$ cat src/rtl/segment_histogram.sv
// Per-segment occurrence counter over a fixed window of accepted samples.
// Rebuilds the chooser's empirical weights as WIDTH+1 bit count words.
module segment_histogram #(
  parameter int WIDTH       = 32,
  parameter int WINDOW_LOG2 = 8
) (
  input  logic             in_clock,
  input  logic             in_reset,
  input  logic             in_start,
  input  logic             in_abort,
  input  logic             in_valid,
  input  logic [1:0]       in_segment_number,
  output logic [WIDTH:0]   out_count0,
  output logic [WIDTH:0]   out_count1,
  output logic [WIDTH:0]   out_count2,
  output logic [WIDTH:0]   out_count3,
  output logic             out_busy,
  output logic             out_done
);

  localparam int AW = WINDOW_LOG2 + 1;
  localparam logic [AW-1:0] LAST =
    {1'b0, {WINDOW_LOG2{1'b1}}};

  typedef enum logic [1:0] {
    IDLE,
    COLLECT,
    DONE
  } state_t;

  state_t        state;
  state_t        state_nxt;
  logic [AW-1:0] acc     [4];
  logic [AW-1:0] acc_nxt [4];
  logic [AW-1:0] cnt;
  logic          take;
  logic          last;
  logic          clear;

  always_ff @(posedge in_clock or negedge in_reset) begin
    if (!in_reset) state <= IDLE;
    else           state <= state_nxt;
  end

  always_comb begin
    state_nxt = state;
    clear     = 1'b0;
    take      = 1'b0;
    last      = 1'b0;
    unique case (state)
      IDLE: begin
        if (in_start) begin
          clear     = 1'b1;
          state_nxt = COLLECT;
        end
      end
      COLLECT: begin
        // abort wins over a sample arriving in the same cycle
        if (in_abort) begin
          state_nxt = IDLE;
        end else if (in_valid) begin
          take = 1'b1;
          if (cnt == LAST) begin
            last      = 1'b1;
            state_nxt = DONE;
          end
        end
      end
      DONE:    state_nxt = IDLE;
      default: state_nxt = IDLE;
    endcase
  end

  always_comb begin
    for (int i = 0; i < 4; i++) begin
      acc_nxt[i] = acc[i] +
        AW'(take && (in_segment_number == 2'(i)));
    end
  end

  always_ff @(posedge in_clock or negedge in_reset) begin
    if (!in_reset) begin
      for (int i = 0; i < 4; i++) acc[i] <= '0;
      cnt        <= '0;
      out_count0 <= '0;
      out_count1 <= '0;
      out_count2 <= '0;
      out_count3 <= '0;
    end else begin
      if (clear) begin
        for (int i = 0; i < 4; i++) acc[i] <= '0;
        cnt <= '0;
      end else if (take) begin
        for (int i = 0; i < 4; i++) acc[i] <= acc_nxt[i];
        cnt <= cnt + 1'b1;
      end
      // final sample's increment is folded into the published counts
      if (last) begin
        out_count0 <= (WIDTH+1)'(acc_nxt[0]);
        out_count1 <= (WIDTH+1)'(acc_nxt[1]);
        out_count2 <= (WIDTH+1)'(acc_nxt[2]);
        out_count3 <= (WIDTH+1)'(acc_nxt[3]);
      end
    end
  end

  assign out_busy = (state == COLLECT);
  assign out_done = (state == DONE);

endmodule

$ cat config.mk
export PLATFORM = ihp-sg13g2
export DESIGN_NAME = segment_histogram
export DESIGN_NICKNAME = d
export VERILOG_FILES = /design/src/rtl/segment_histogram.sv
export SDC_FILE = /design/constraint.sdc
export NUM_CORES = 1
export LEC_CHECK = 0
export BUFFER_PORTS_ARGS = -buffer_cell sg13g2_buf_2
export CAP_MARGIN = 10
export CORE_MARGIN = 25
export CORE_UTILIZATION = 40
export CTS_CLUSTER_SIZE = 7
export DETAILED_ROUTE_END_ITERATION = 6
export PLACE_DENSITY_LB_ADDON = 0.15
export SLEW_MARGIN = 20
export SYNTH_ARGS = -nofsm -noshare
export SYNTH_HDL_FRONTEND = slang
export SYNTH_SLANG_ARGS = --single-unit
$ cat constraint.sdc
create_clock -name in_clock -period 1.68 [get_ports in_clock]
set_input_delay 0.084 -clock in_clock [delete_from_list [all_inputs] [get_ports in_clock]]
set_output_delay 0.084 -clock in_clock [all_outputs]
set_load 0.01 [all_outputs]
==> key figures, run 1 <==
CTS
  • Clk pin slew, worst setup/hold paths: 0.03 ns
  • CTS Sinks: between 80 and 90
  • H-tree depth: 4
  • CTS tree: done
  • CTS resizes: 0
  • Total CTS buffers: 17
  • Post-CTS Hold Buffers: 0
  • Root Buffer: buf_8
  • Skew-Pair Late Insertion Delay: 0.30 ns
  • Post CTS Setup Buffer Count: 0
  • CTS Buffer Depth: 2

STA
  • Hold Fails Final Rpt: 0
  • Peak Freq: 0.671 GHz
  • Max-slew headroom: ~86%
  • Worst setup margin: between 0.15 and 0.2 ns
  • Endpoints failing setup: 0
  • Final TNS setup: 0 ns
  • Clk_skew: 0.0106 ns
  • RSZ-0062 raised after global routing: false
  • Minimum clock period after layout: 1.49 ns
  • Slew @ Worst Pin: 0.363 ns
  • Max-slew violations: 0
  • Tcrit/Tclk final: 88.8%
  • Pins over their fanout limit: 1

Placement
  • Post-place setup slack: 0.175 ns
  • PortBufs: between 40 and 50
  • Placer Congestion: 0.580
  • DPL Wire Length: 12.7 mm

Finish
  • Share of cells above drive strength 1: a little under an eighth
  • Antenna diodes: 0
  • Util after Layout: 47.6%
  • Seq. cell area: 4070 um^2
  • Synth-to-Final Area Change: 17.2%
  • Multi-input gate area: ~3000 um^2
  • FILL cells: 1178
  • Final net count: between 600 and 700

GRT
  • GRT Overall Usage: 6.00%
  • Initial antenna violation count: 0
  • Vias in the first global route: ~3600
  • First-pass GRT wire length: approximately 25 mm
  • Gr ovfl total: 0
  • Pin count of the biggest net entering global routing: 17

Synth
  • Synth top area cells: dfrbpq_1 (51%), buf_1 (10%), a21oi_1 (5.3%), nor2_1 (5.2%), xor2_1 (5.1%)
  • Flops & latches, synth: 83
  • Yosys cell types: 32
  • Syn_area_per_cell: between 15 and 20 um^2
  • Synthesized cell area: 7990 um^2
  • Part of the Yosys area used for sequential elements: 50.9%
  • Warnings from Yosys: 1
  • Main synth FF type: dfrbpq_1
  • Largest area contributor in the netlist: dfrbpq_1
  • Share of the synthesized area in the top cell type: 50.9%
  • Synth Instances: 511

Routing
  • DR DRC count: 0
  • Vias/cell: 5.35
  • Drt first pass iters: 4
  • Initial DRC count: 122
  • Detail Route Antenna Nets: 0
  • Drt wl/cell: 26.3 um
  • Routed vias: between 3000 and 4000
  • Drt total wl: about 16 mm

Worst setup path
  • Nature of the critical path endpoint: flop
  • Crit-path max cell delay: 0.35 ns
  • WS Path Type: flop to flop
  • Slowest CP cell: nor4_2
  • Crit path cell chain: nand2b_2, buf_1, nor4_2, nand3_1, xor2_1, a21oi_2
  • Reg2Reg Launch Point: state[1]
  • CP startpoint: state[1]
  • Crit path capture: out_count2[6]
  • Reg2reg setup slack: 0.19 ns
  • CP Max Fanout: 8
  • Reg2reg end: out_count2[6]
  • FF-to-FF path depth: 6
  • Critical path required time: around 1.9 ns
  • Critical Path AT: approximately 1.7 ns
  • Element type at the critical path start: flop

Pwr
  • Leak: around 690 nW
  • Total power: between 5 and 6 mW
  • Maximum VDD drop: 0.00591 V
  • Pwr Density: 555 nW/um^2

Floorplan
  • Initial core utilization: 40.6%
  • Row Count: 37
  • Tapcells: 0
  • I/O Pins: 141
  • Die Wd: 191 um
  • Core area: 19700 um^2
  • Die Height: 191 um
  • Die area: 36600 um^2

Worst hold path
  • Hold Path Depth: 3
  • Worst hold path type: input port to flop
  • Hold_sp: in_abort

Job
  • Max_cap viols: 0

Status
  • Failing checks: fanout limit
  • Status: finished with violations
## routing by layer
layer,wire [um],track usage [%],share of wire (%),up-vias
Metal1,-,-,-,1772
Metal2,8270,13.9,51,1479
Metal3,7740,10.4,48,13
Metal4,64,0,0.40,0
Metal5,0,0,0,-
## sequential cells by signal, summed over array words and instances, names as in the netlist
| register | cells |
|---|---|
| acc | 36 |
| cnt | 9 |
| out_count0 | 9 |
| out_count1 | 9 |
| out_count2 | 9 |
| out_count3 | 9 |
| state | 2 |
## placed cells by master, fill, tap and decap left out, types with 2 or more instances in the layout
master    netlist  routed
nand2_1        22      22
buf_16          0      16
nor3_1          8       8
inv_1          11      24
or2_1           3       3
xnor2_1        16      16
tielo           1      96
dfrbpq_1       83      83
buf_1         112      44
nor2_1         57      57
a21o_1         12      12
and2_1          8       8
nor4_1          3       3
nor2b_1         2       2
nor4_2          3       3
o21ai_1        32      32
xor2_1         28      28
buf_2           1      45
nand2b_1        7       7
nand3b_1        2       2
a21oi_2         2       2
a21oi_1        47      47
nand4_1         9       9
mux2_1          2       2
and3_1          2       2
nand3_1        31      31
## synth_stat cells, types with 3 or more instances
library cell	n
and2_1	8
inv_1	11
o21ai_1	32
nor2_1	57
xnor2_1	16
nand3_1	31
xor2_1	28
nand4_1	9
nor4_1	3
nand2b_1	7
or2_1	3
dfrbpq_1	83
nand2_1	22
buf_1	112
a21o_1	12
a21oi_1	47
nor3_1	8
nor4_2	3
## layout make-up
class / instances / share of cell area (%)
Inverter: 11 / 0.639
Clock buffer: 17 / 8.00
Clock inverter: 13 / 0.756
Multi-Input combinational cell: 301 / 32.0
Sequential cell: 83 / 43.4
Tie cell: 96 / 7.44
Timing Repair Buffer: 89 / 7.77
## power by group
| group | total [mW] | switching [mW] | internal [mW] |
|---|---|---|---|
| clock network | 2.12 | 0.671 | 1.45 |
| logic | 0.284 | 0.199 | 0.0848 |
| registers | 2.80 | 0.0368 | 2.76 |
| total | 5.20 | 0.907 | 4.29 |
## critical path: cells and delay by family (launching register included)
kind,cells,cell delay (ns)
buf+inv,1,0.15
flops,1,0.18
simple gates,3,0.80
xor+xnor,1,0.16
compound gates,1,0.08
## stage by stage
step	hold slack [ns]	cell area (um^2)	instances
2_1_floorplan	0.181	8680	606
3_3_place_gp	0.294	8550	580
3_5_place_dp	0.294	8550	580
4_1_cts	0.0261	9370	610
5_1_grt	0.0476	9370	610
6_report	0.0259	9370	610
## worst min-delay path by stage
stage / end
floorplan: acc[0]
global placement: out_count3[4]
detailed placement: out_count1[7]
CTS: state[0]
global route: acc[20]
finish: state[0]
## cell families (layout without fill, tap and decap cells)
kind of cell / count (synthesis) / after routing / synth area share (%)
XOR/XNOR: 44 / 44 / 7.99
multiplexers: 2 / 2 / 0.454
buffers and inverters: 126 / 130 / 11.5
AO/OA/AOI/OAI: 94 / 94 / 11.4
other: 1 / 96 / 0.0908
flip-flops: 83 / 83 / 50.9
AND/OR/NAND/NOR: 161 / 161 / 17.7
(Power assumes the default switching activity.)
==> inputs of run 2 (changes only) <==
==> constraint.sdc (replaced) <==
create_clock -name in_clock -period 1.6 [get_ports in_clock]
set_input_delay 0.08 -clock in_clock [delete_from_list [all_inputs] [get_ports in_clock]]
set_output_delay 0.08 -clock in_clock [all_outputs]
set_load 0.01 [all_outputs]
==> run 2 against run 1 <==
Net effect:
- the run still ends with fanout limit unresolved
- sequential cell count unchanged
- global-route usage decreased by 0.11 points
- final cell count increased by 1.1%
- combinational power increased by 8.1%
- power increased by 4.6%
- sequential power increased by 5%
- clock power increased by 3%
- clock skew decreased by 0.0026 ns
- hold slack improved by 0.044 ns
- sequential share of layout area decreased by 0.56 points
- routed wire length decreased by 0.76%
- critical path type is now input port to flop
- critical endpoint is now out_count1[5]
==> key figures, run 2 (same netlist as run 1, synthesis figures left out) <==
Worst hold path
  • Hold_sp: in_valid
  • Worst hold path type: input port to flop
  • Hold Path Sink: state[0]
  • Hold Path Depth: 4

CTS
  • Root Buffer: buf_8
  • CTS Sinks: 83
  • CTS tree: done
  • Skew-Pair Late Insertion Delay: 0.30 ns
  • Total CTS buffers: 17
  • Post CTS Setup Buffer Count: 0
  • CTS Buffer Depth: 2
  • Clk pin slew, worst setup/hold paths: approximately 0.030 ns
  • H-tree depth: 4

Worst setup path
  • Nature of the critical path endpoint: flop
  • Slowest CP cell: dlygate4sd3_1
  • Reg2reg setup slack: 0.19 ns
  • Critical path required time: 1.77 ns
  • WS Path Type: input port to flop
  • Element type at the critical path start: input port
  • Reg2reg end: out_count1[8]
  • Crit path cell chain: dlygate4sd3_1, buf_2, nand2b_2, or2_1, nor4_1, buf_4, buf_2, buf_2, nor2_1, a21oi_1
  • CP Max Fanout: 8
  • Crit-path most repeated cell: buf_2
  • Critical Path AT: 1.62 ns
  • Crit-path max cell delay: roughly 0.37 ns
  • Reg2Reg Launch Point: state[1]
  • FF-to-FF path depth: 6

STA
  • Tcrit/Tclk final: around nine tenths
  • Endpoints failing setup: 0
  • Final TNS setup: 0 ns
  • RSZ-0062 raised after global routing: false
  • Slew @ Worst Pin: 0.343 ns
  • Max-slew headroom: between 80% and 90%
  • Max-slew violations: 0
  • Minimum clock period after layout: 1.46 ns
  • Hold Fails Final Rpt: 0
  • Peak Freq: 0.687 GHz
  • Pins over their fanout limit: 1
  • Clk_skew: 0.00802 ns
  • Worst setup margin: 0.145 ns

Pwr
  • Maximum VDD drop: 0.00520 V
  • Leak: 689 nW
  • Pwr Density: 573 nW/um^2

Routing
  • Drt wl/cell: 25.8 um
  • DR DRC count: 0
  • Routed vias: about 3300
  • Drt total wl: 15.9 mm
  • Detail Route Antenna Nets: 0
  • Drt first pass iters: 4
  • Vias/cell: 5.28
  • Initial DRC count: 123

Finish
  • Share of cells above drive strength 1: 12.5%
  • Util after Layout: 48.2%
  • Max reg flops: 36
  • Synth-to-Final Area Change: 18.8%
  • Antenna diodes: 0
  • Final net count: 613
  • Top reg by flops: acc
  • Most frequent cells in the layout: tielo (96), dfrbpq_1 (83), nor2_1 (57)
  • Most common cell after layout, fill and taps aside: tielo

Floorplan
  • Tapcells: 0
  • Die Height: 191 um
  • Initial core utilization: 40.6%
  • Row Count: 37
  • I/O Pins: 141
  • Core area: 19700 um^2
  • Die Wd: approximately 190 um
  • Die area: 36600 um^2

Status
  • Status: finished with violations
  • Failing checks: fanout limit

Placement
  • Placer Congestion: ~0.58
  • PortBufs: 44
  • DPL Wire Length: 12.8 mm
  • Post-place setup slack: 0.163 ns

GRT
  • GRT Overall Usage: 5.89%
  • Most Crowded Layer GR: Metal2
  • Initial antenna violation count: 0
  • Metal2 usage: 13.2%
  • Vias in the first global route: 3507
  • Pin count of the biggest net entering global routing: 17
  • Grt Metal3 use: around a tenth
  • Gr ovfl total: 0
  • Metal4 Usage GRT: 0%
  • First-pass GRT wire length: roughly 24 mm

Job
  • Max_cap viols: 0
## run 2: cell count changes in the layout (fill, tap and decap cells not counted)
cell           delta
buf_4             +3
buf_2             +1
nand2b_1          -1
nand2b_2          +1
buf_8             +2
dlygate4sd3_1     +1
## run 2: worst max path at each step
stage | startpoint | endpoint | slack [ns] | cells after the start
floorplan | state[1] | out_count2[8] | 0.34 | 6
global placement | in_abort | out_count0[0] | 0.18 | 9
detailed placement | in_abort | out_count1[5] | 0.16 | 9
CTS | in_abort | out_count1[5] | 0.07 | 10
global route | in_abort | out_count1[5] | 0.03 | 10
finish | in_abort | out_count1[5] | 0.14 | 10
## run 2: where the power goes
group / switching, mW / internal [mW]
sequential: 0.0382 / 2.90
clock: 0.675 / 1.52
combinational: 0.212 / 0.0946
total: 0.926 / 4.51
## run 2: critical path, delay by kind of cell
family	cells	cell delay, ns
AND/OR/NAND/NOR	4	0.56
AO/OA/AOI/OAI	1	0.07
buffers and inverters	5	0.91
## run 2: area by class of cell
cell class                      instances  area (um^2)
Clock inverter                         13         70.8
Clock buffer                           17          749
Sequential cell                        83         4070
Timing Repair Buffer                   96          844
Tie cell                               96          697
Multi-Input combinational cell        301         3000
Fill cell                            1150        10200
Inverter                               11         59.9
## run 2: repair_timing
action	CTS	global route
hold buffers	1	0
gates resized for setup	0	1
setup endpoints to repair	0	9
hold endpoints to repair	1	0
## run 2: per-stage QoR
| stage | cell area, um^2 | power [mW] | hold WS, ns | instances |
|---|---|---|---|---|
| CTS | 9480 | 5.47 | 0.0552 | 617 |
| global placement | 8650 | 3.25 | 0.290 | 586 |
| global route | 9490 | 5.62 | 0.0546 | 617 |
| floorplan | 8680 | 3.17 | 0.177 | 606 |
| finish | 9490 | 5.44 | 0.0700 | 617 |
| detailed placement | 8650 | 3.26 | 0.293 | 586 |
## run 2: per-layer routing
layer / vias to the layer above / wire (um)
Metal4: 0 / 130
Metal3: 30 / 7970
Metal1: 1783 / -
Metal5: - / 0
Metal2: 1446 / 7840
==> inputs of run 3 (changes only) <==
--- a/config.mk
+++ b/config.mk
@@ -11,7 +11,8 @@
 export CORE_UTILIZATION = 40
 export CTS_CLUSTER_SIZE = 7
 export DETAILED_ROUTE_END_ITERATION = 6
-export PLACE_DENSITY_LB_ADDON = 0.15
+export PLACE_DENSITY = 0.68
+export SETUP_SLACK_MARGIN = 0.5
 export SLEW_MARGIN = 20
 export SYNTH_ARGS = -nofsm -noshare
 export SYNTH_HDL_FRONTEND = slang
==> run 3 against run 2 <==
Net effect:
- the flow still finishes with violations (fanout limit)
- hold slack got worse by 0.033 ns
- global-route usage increased by 0.47 points
- core utilization increased by 8.8 points
- sequential cell count unchanged
==> key figures, run 3 (same netlist as run 1, synthesis figures left out) <==
Status
  • Status: finished with violations
  • Failing checks: fanout limit

Finish
  • FILL cells: 998
  • Final net count: around 670
  • Antenna diodes: 0
  • Synth-to-Final Area Change: 40.5%
  • Most common cell after layout, fill and taps aside: tielo
  • Max reg flops: 36
  • Top reg by flops: acc
  • Share of cells above drive strength 1: 29.3%
  • Most frequent cells in the layout: tielo (96), dfrbpq_1 (82), buf_2 (58), buf_1 (58), buf_16 (36)

STA
  • RSZ-0062 raised after global routing: true
  • Pins over their fanout limit: 1
  • Slew @ Worst Pin: between 0.2 and 0.3 ns
  • Max-slew headroom: slightly below 90%
  • Minimum clock period after layout: 1.28 ns
  • Max-slew violations: 0
  • Clk_skew: 0.0125 ns
  • Peak Freq: 0.780 GHz
  • Worst setup margin: ~0.32 ns
  • Hold Fails Final Rpt: 0
  • Final TNS setup: 0 ns
  • Endpoints failing setup: 0
  • Tcrit/Tclk final: 80.1%

Routing
  • Vias/cell: 5.38
  • Drt wl/cell: 26.2 um
  • Metal4 WL: 621 um
  • Initial DRC count: between 200 and 250
  • DRT Metal2 WL: slightly above 9 mm
  • Drt first pass iters: 4
  • Detail Route Antenna Nets: 0
  • DR DRC count: 0
  • Metal3 wire len: 7.95 mm
  • Drt total wl: 17.7 mm
  • Routed vias: 3632

Worst setup path
  • WS Path Type: flop to flop
  • Nature of the critical path endpoint: flop
  • Element type at the critical path start: flop
  • CP Max Fanout: 6
  • Critical Path AT: 1.45 ns
  • Critical path required time: 1.77 ns

Pwr
  • Maximum VDD drop: 0.00885 V
  • Leak: 629 nW
  • Pwr Density: 495 nW/um^2

CTS
  • Skew-Pair Late Insertion Delay: 0.30 ns
  • Total CTS buffers: 17
  • CTS Buffer Depth: 2
  • Root Buffer: buf_8
  • CTS tree: done
  • Clk pin slew, worst setup/hold paths: 0.03 ns
  • H-tree depth: 4
  • CTS Sinks: 83

Floorplan
  • Die area: 36600 um^2
  • Core area: slightly below 20000 um^2
  • I/O Pins: 141
  • Row Count: 37
  • Die Height: 191 um
  • Die Wd: 191 um
  • Initial core utilization: 40.6%
  • Tapcells: 0

Placement
  • Post-place setup slack: 0.0696 ns
  • DPL Wire Length: approximately 13 mm
  • PortBufs: 44
  • Placer Congestion: 0.555

Job
  • Max_cap viols: 0

GRT
  • GRT Overall Usage: 6.36%
  • Gr ovfl total: 0
  • First-pass GRT wire length: 26.1 mm
  • Pin count of the biggest net entering global routing: 17
  • Initial antenna violation count: 0
  • Vias in the first global route: approximately 3700

Worst hold path
  • Worst hold path type: input port to flop
-- run 3: layer usage --
layer	share of wire, %	vias to the layer above	GRT usage (%)
Metal3	45	89	10.6
Metal1	-	1904	-
Metal5	0	-	0
Metal4	3.5	0	0.0734
Metal2	51	1639	15.2
-- run 3: timing repair --
action / 4_1_cts / 5_1_grt
setup buffers: 35 / 25
gates resized for setup: 100 / 82
pin swaps: 33 / 30
hold buffers: 2 / 0
setup endpoints to repair: 73 / 80
endpoints found under the hold margin: 2 / 0
-- run 3: path summary, 6_finish.rpt --
check                                end  cells past startpoint     startpoint  slack [ns]
setup / recovery           out_count3[8]                      9       state[1]        0.32
max in group asynchronous        acc[17]                      4       in_reset        0.65
min in group asynchronous         acc[5]                      2       in_reset        0.36
hold / removal                  state[0]                      4       in_valid        0.04
hold reg to reg            out_count2[5]                      2  out_count2[5]        0.30
setup reg to reg           out_count3[8]                      9       state[1]        0.32
-- run 3: cell type report --
class	instances	area (um^2)	area share [%]
Inverter	11	61.7	0.550
Tie cell	96	697	6.21
Multi-Input combinational cell	301	3350	29.8
Sequential cell	83	4070	36.2
Clock inverter	13	70.8	0.630
Clock buffer	17	749	6.68
Timing Repair Buffer	154	2230	19.9
-- run 3: where the power goes --
part	switching (mW)	internal, mW	total, mW
Clock	0.682	1.52	2.20
Sequential	0.0436	2.90	2.94
Combinational	0.239	0.165	0.404
Total	0.964	4.59	5.55
-- run 3: stage by stage --
step           utilization (%)  hold WS (ns)  cells  area, um^2  power [mW]
3_3_place_gp              43.6         0.291    583        8570        3.24
6_report                  57.1        0.0374    675       11200        5.55
4_1_cts                   53.1        0.0353    650       10400        5.50
5_1_grt                   57.1        0.0409    675       11200        5.72
2_1_floorplan                -         0.177    606        8710        3.17
3_5_place_dp              43.6         0.293    583        8570        3.25
-- run 3: worst max-delay path, stage by stage, from the launching register on --
cell and delay [ns]:
dfrbpq_1 0.18, nand2b_2 0.12, buf_8 0.10, buf_8 0.07, nor3_2 0.14, buf_1 0.12, nand4_1 0.10, buf_2 0.12
xor2_1 0.12, a21oi_2 0.08
